## config.mk

```make
export PLATFORM = ihp-sg13g2
export DESIGN_NAME = prog_loader
export DESIGN_NICKNAME = d
export VERILOG_FILES = /design/src/rtl/prog_loader.sv
export SDC_FILE = /design/constraint.sdc
export NUM_CORES = 1
export LEC_CHECK = 0
export ABC_CLOCK_PERIOD_IN_PS = 1930
export BUFFER_PORTS_ARGS = -buffer_cell sg13g2_buf_2
export CORE_MARGIN = 25
export CORE_UTILIZATION = 25
export DETAILED_ROUTE_END_ITERATION = 16
export PLACE_DENSITY_LB_ADDON = 0.25
export REMOVE_ABC_BUFFERS = 1
export SKIP_CTS_REPAIR_TIMING = 1
export SYNTH_ARGS = -nofsm -noshare
export SYNTH_HDL_FRONTEND = slang
export SYNTH_SLANG_ARGS = --single-unit
```

## constraint.sdc

```tcl
create_clock -name clk -period 1.93 [get_ports clk]
set_input_delay 0.193 -clock clk [delete_from_list [all_inputs] [get_ports clk]]
set_output_delay 0.193 -clock clk [all_outputs]
set_load 0.1 [all_outputs]
```

## src/rtl/prog_loader.sv

```systemverilog
// prog_loader: boot-time program loader for the 16-bit multicycle core.
// Accepts a framed byte stream (LEN_HI, LEN_LO, 2*N data bytes, checksum),
// writes big-endian 16-bit words sequentially into instruction memory and
// holds the core in reset until the frame has arrived with a valid checksum.
// Optional idle timeout inside a frame: define PROG_LOADER_TIMEOUT_EN.
module prog_loader #(
    parameter int unsigned ADDR_W      = 8,
    parameter int unsigned START_ADDR  = 0,
    parameter int unsigned TIMEOUT_CYC = 1000
) (
    input  logic              clk,
    input  logic              rst,
    input  logic [7:0]        byte_in,
    input  logic              byte_valid,
    output logic              byte_ready,
    input  logic              restart,
    output logic              im_we,
    output logic [ADDR_W-1:0] im_addr,
    output logic [15:0]       im_wdata,
    output logic              core_rst,
    output logic              done,
    output logic              err
);

    typedef enum logic [2:0] {
        S_LEN_HI,
        S_LEN_LO,
        S_DATA_HI,
        S_DATA_LO,
        S_CHK,
        S_DONE,
        S_ERROR
    } state_t;

    // One past the last addressable word; frames ending beyond it are rejected.
    localparam logic [32:0]       CAPACITY = 33'(1) << ADDR_W;
    localparam logic [ADDR_W-1:0] START_A  = ADDR_W'(START_ADDR);

    state_t              state_q, state_d;
    logic [15:0]         len_q, len_d;
    logic [7:0]          hi_q, hi_d;
    logic [15:0]         cnt_q, cnt_d;
    logic [7:0]          sum_q, sum_d;
    logic                we_q, we_d;
    logic [ADDR_W-1:0]   addr_q, addr_d;
    logic [15:0]         wdata_q, wdata_d;

    logic                accept;
    logic [15:0]         len_in;
    logic [32:0]         frame_end;

`ifdef PROG_LOADER_TIMEOUT_EN
    localparam int unsigned IDLE_W = $clog2(TIMEOUT_CYC + 1);
    logic [IDLE_W-1:0]   idle_q, idle_d;
`endif

    assign byte_ready = !rst && (state_q inside {S_LEN_HI, S_LEN_LO, S_DATA_HI,
                                                 S_DATA_LO, S_CHK});
    assign accept     = byte_valid && byte_ready;
    assign len_in     = {len_q[15:8], byte_in};
    assign frame_end  = 33'(START_ADDR) + 33'(len_in);

    assign im_we    = we_q;
    assign im_addr  = addr_q;
    assign im_wdata = wdata_q;
    assign core_rst = (state_q != S_DONE);
    assign done     = (state_q == S_DONE);
    assign err      = (state_q == S_ERROR);

    // Next-state, datapath and write-strobe decode.
    always_comb begin
        state_d = state_q;
        len_d   = len_q;
        hi_d    = hi_q;
        cnt_d   = cnt_q;
        sum_d   = sum_q;
        we_d    = 1'b0;
        addr_d  = addr_q;
        wdata_d = wdata_q;

        if (accept) begin
            sum_d = sum_q + byte_in;
        end

        case (state_q)
            S_LEN_HI: begin
                if (accept) begin
                    len_d[15:8] = byte_in;
                    state_d     = S_LEN_LO;
                end
            end
            S_LEN_LO: begin
                if (accept) begin
                    len_d = len_in;
                    if (frame_end > CAPACITY) begin
                        state_d = S_ERROR;
                    end else if (len_in == 16'd0) begin
                        state_d = S_CHK;
                    end else begin
                        state_d = S_DATA_HI;
                    end
                end
            end
            S_DATA_HI: begin
                if (accept) begin
                    hi_d    = byte_in;
                    state_d = S_DATA_LO;
                end
            end
            S_DATA_LO: begin
                if (accept) begin
                    we_d    = 1'b1;
                    wdata_d = {hi_q, byte_in};
                    addr_d  = ADDR_W'(START_ADDR + 32'(cnt_q));
                    cnt_d   = cnt_q + 16'd1;
                    state_d = (cnt_q + 16'd1 == len_q) ? S_CHK : S_DATA_HI;
                end
            end
            S_CHK: begin
                if (accept) begin
                    state_d = (sum_d == 8'h00) ? S_DONE : S_ERROR;
                end
            end
            S_DONE, S_ERROR: begin
                if (restart) begin
                    state_d = S_LEN_HI;
                    cnt_d   = '0;
                    sum_d   = '0;
                    addr_d  = START_A;
                end
            end
            default: state_d = S_LEN_HI;
        endcase

`ifdef PROG_LOADER_TIMEOUT_EN
        // Counter is zero on state entry because it only advances while the
        // state is held without a transfer.
        idle_d = '0;
        if ((state_q inside {S_LEN_LO, S_DATA_HI, S_DATA_LO, S_CHK}) && !accept) begin
            if (idle_q == IDLE_W'(TIMEOUT_CYC - 1)) begin
                state_d = S_ERROR;
            end else begin
                idle_d = idle_q + IDLE_W'(1);
            end
        end
`endif
    end

    // State and datapath registers with synchronous reset.
    always_ff @(posedge clk) begin
        if (rst) begin
            state_q <= S_LEN_HI;
            len_q   <= '0;
            hi_q    <= '0;
            cnt_q   <= '0;
            sum_q   <= '0;
            we_q    <= 1'b0;
            addr_q  <= START_A;
            wdata_q <= '0;
        end else begin
            state_q <= state_d;
            len_q   <= len_d;
            hi_q    <= hi_d;
            cnt_q   <= cnt_d;
            sum_q   <= sum_d;
            we_q    <= we_d;
            addr_q  <= addr_d;
            wdata_q <= wdata_d;
        end
    end

`ifdef PROG_LOADER_TIMEOUT_EN
    // Idle-cycle counter for the in-frame timeout.
    always_ff @(posedge clk) begin
        if (rst) begin
            idle_q <= '0;
        end else begin
            idle_q <= idle_d;
        end
    end
`endif

endmodule

```

==> run_results.csv <==
group,metric,value,unit
run_status,outcome,"complete, but fails checks",
run_status,violations,"fanout limit",
placed_design,placed_cell_area,0.00922,mm^2
drt,drt_pass1_iterations,4,
sta,period_needed,1760,ps
clock_tree,clk_pin_slew_worst_paths,30,ps
floorplan,core,0.0335,mm^2
floorplan,die_h,235,um
drt,dr_wl_metal3,8770,um
clock_tree,cts_tree,"built",
layout,multi_input_area,0.00403,mm^2
worst_setup_path,crit_path_top_delay_cell,"dfrbpq_1",
clock_tree,cts.path.max_buffers,2,
drt,drt-initial-drc-count,114,
layout,n_fill_cell,2319,
worst_setup_path,crit_path_end_kind,"flip-flop",
drt,metal4_length,97,um
drt,wirelength,17500,um
worst_setup_path,cp-start-kind,"flip-flop",
sta,holdWs,128,ps
sta,fin_skew,6.56,ps
global_routing,grt-ovfl-total,0,
synthesis,synth_top_flop_cell,"dfrbpq_1",
floorplan,num_rows,48,
synthesis,yosysMostFrequentCell,"nand2_1",
clock_tree,cts_buffers,17,
synthesis,netlist_instances,580,
worst_setup_path,crit_buf_inv,2,
worst_setup_path,path_max_fanout,5,
clock_tree,cts_max_level,4,
power,cellPowerDensity,446,mW/mm^2
drt,metal2Wirelength,8640,um
worst_setup_path,cp.arrival,1940,ps
placed_design,gp_congestion,0.504,
layout,design_area,0.0100,mm^2
synthesis,synth.yosys.seq_area_share,43.3,%
drt,wl_per_cell,24.3,um
drt,ant_nets,0,
global_routing,grt_use_total,4.36,%
worst_setup_path,max_stage_delay,240,ps
global_routing,grt_pass1_vias,4357,
synthesis,synth_area_leaders,"dfrbpq_1, nand2_1, a21oi_1, nor2_1, buf_8",
power,vdd_drop_max,9220,uV
synthesis,synth_area_leader_cell,"dfrbpq_1",
floorplan,die-area,0.0555,mm^2
power,power_leakage,1500,nW
synthesis,ys_warn_count,1,
run,maxCapViolCount,0,
synthesis,synth_commonest_cells,"nand2_1, dfrbpq_1, a21oi_1",
floorplan,start_util,25.7,%
sta,tightest_slew,352,ps
floorplan,ioPinCount,41,
global_routing,grt_first_pass_wirelength,27700,um
sta,drv_slew,0,
sta,slew_headroom,86.0,%
synthesis,synth_seq_cells,76,
layout,seq_area,0.00372,mm^2
global_routing,antenna_found_initial,0,
clock_tree,cts-root-buf,"buf_8",
layout,n_antenna_cell,0,
sta,hold_viol,0,
drt,drc,0,
synthesis,syn_avg_cell_area,14.8,um^2
placed_design,io_buffer_count,40,
sta,rsz0062_at_grt,"no",
synthesis,synth_area,0.00860,mm^2
floorplan,n_tap_cell,0,
worst_setup_path,critical_path_class,"reg -> reg",
clock_tree,clock-sinks,76,
global_routing,grt_max_degree,17,
sta,finalSetupViolations,0,
drt,highest_layer,"Metal4",
clock_tree,clock_latency,300,ps
sta,fin_crit_sh,91.4,%
sta,fanout_violations,1,
layout,final_cells,721,
layout,layout.nets,731,
worst_setup_path,path_cells,"nand3_1 > a221oi_1 > o21ai_1 > buf_1 > a22oi_1 > o21ai_1 > buf_1 > a21o_1 > a221oi_1 > a21o_1",
layout,drive_above_1_share,10.4,%
min_path,min_path_type,"in -> reg",
worst_setup_path,crit_required,2110,ps
drt,vias,4071,
worst_setup_path,crit_family,"compound AO/OA/AOI/OAI gates",
drt,viasPerCell,5.65,
synthesis,synth_top_cell_area_share,43.3,%
layout,area_growth,16.7,%
placed_design,hpwl,13500,um
floorplan,die_x,235,um
sta,fmax,0.567,GHz
placed_design,place_inst,696,
synthesis,synth_cell_types,38,
[per-stage QoR]
step | power (mW) | setup slack [ps] | setup TNS, ps | util, %
finish | 4.48 | 166 | 0 | 29.9
global route | 4.64 | 6.85 | 0 | 29.9
CTS | 4.51 | 111 | 0 | 29.8
detailed placement | 2.70 | 88.4 | 0 | 27.5
global placement | 2.70 | 113 | 0 | 27.5
floorplan | 2.55 | -659 | -20300 | -
[state kept, by name (all words and copies together) (netlist names)]
name,count
state_q,3
cnt_q,16
im_wdata,16
hi_q,8
im_addr,8
im_we,1
sum_q,8
len_q,16
[cell usage in the layout, fill, tap and decap left out, types with 7 or more instances in the layout]
master	Yosys	layout
buf_16	2	16
nor2b_1	8	8
nand3_1	24	24
a21o_1	9	9
nor4_1	11	10
nand2_1	103	103
a21oi_1	73	73
o21ai_1	28	28
dfrbpq_1	76	76
and2_1	7	7
buf_2	9	42
tiehi	1	76
nor3_1	16	16
nand2b_1	14	14
nor2_1	48	48
buf_1	29	58
xor2_1	16	16
a22oi_1	12	12
xnor2_1	14	14
inv_1	21	25
[area by class of cell]
cell class | count | share of cell area (%)
inverter | 22 | 1.21
sequential | 76 | 37.1
multi-input combinational | 424 | 40.2
tie | 76 | 5.49
clock inverter | 4 | 0.217
clock buffer | 17 | 7.46
timing repair buffer | 102 | 8.37
[worst min-delay path: cells and delay by family]
family,cells,cell delay (ps)
buf+inv,1,100
compound gates,1,50
simple gates,1,40
[power breakdown]
part	internal [mW]	switching, mW
clock network	1.25	0.549
registers	2.21	0.0369
logic	0.155	0.277
[layer usage]
layer,track usage [%],vias to the layer above
Metal5,0,-
Metal4,0,0
Metal3,8.19,26
Metal2,9.32,1827
Metal1,-,2218
[cell families after synthesis]
kind of cell,Yosys count,synth area share [%]
flip-flops,76,43.3
other,1,0.0844
AND/OR/NAND/NOR,259,25.8
multiplexers,5,1.08
buffers and inverters,79,9.89
XOR/XNOR,30,5.06
AO/OA/AOI/OAI,130,14.8
[worst paths after layout]
path / from / to / slack, ps / cells past startpoint
min reg2reg: im_wdata[0] / im_wdata[0] / 300 / 2
max reg2reg: sum_q[1] / state_q[0] / 170 / 10
max: sum_q[1] / state_q[0] / 170 / 10
min: byte_in[0] / im_wdata[0] / 130 / 3
Power figures use the tool's default switching activity.
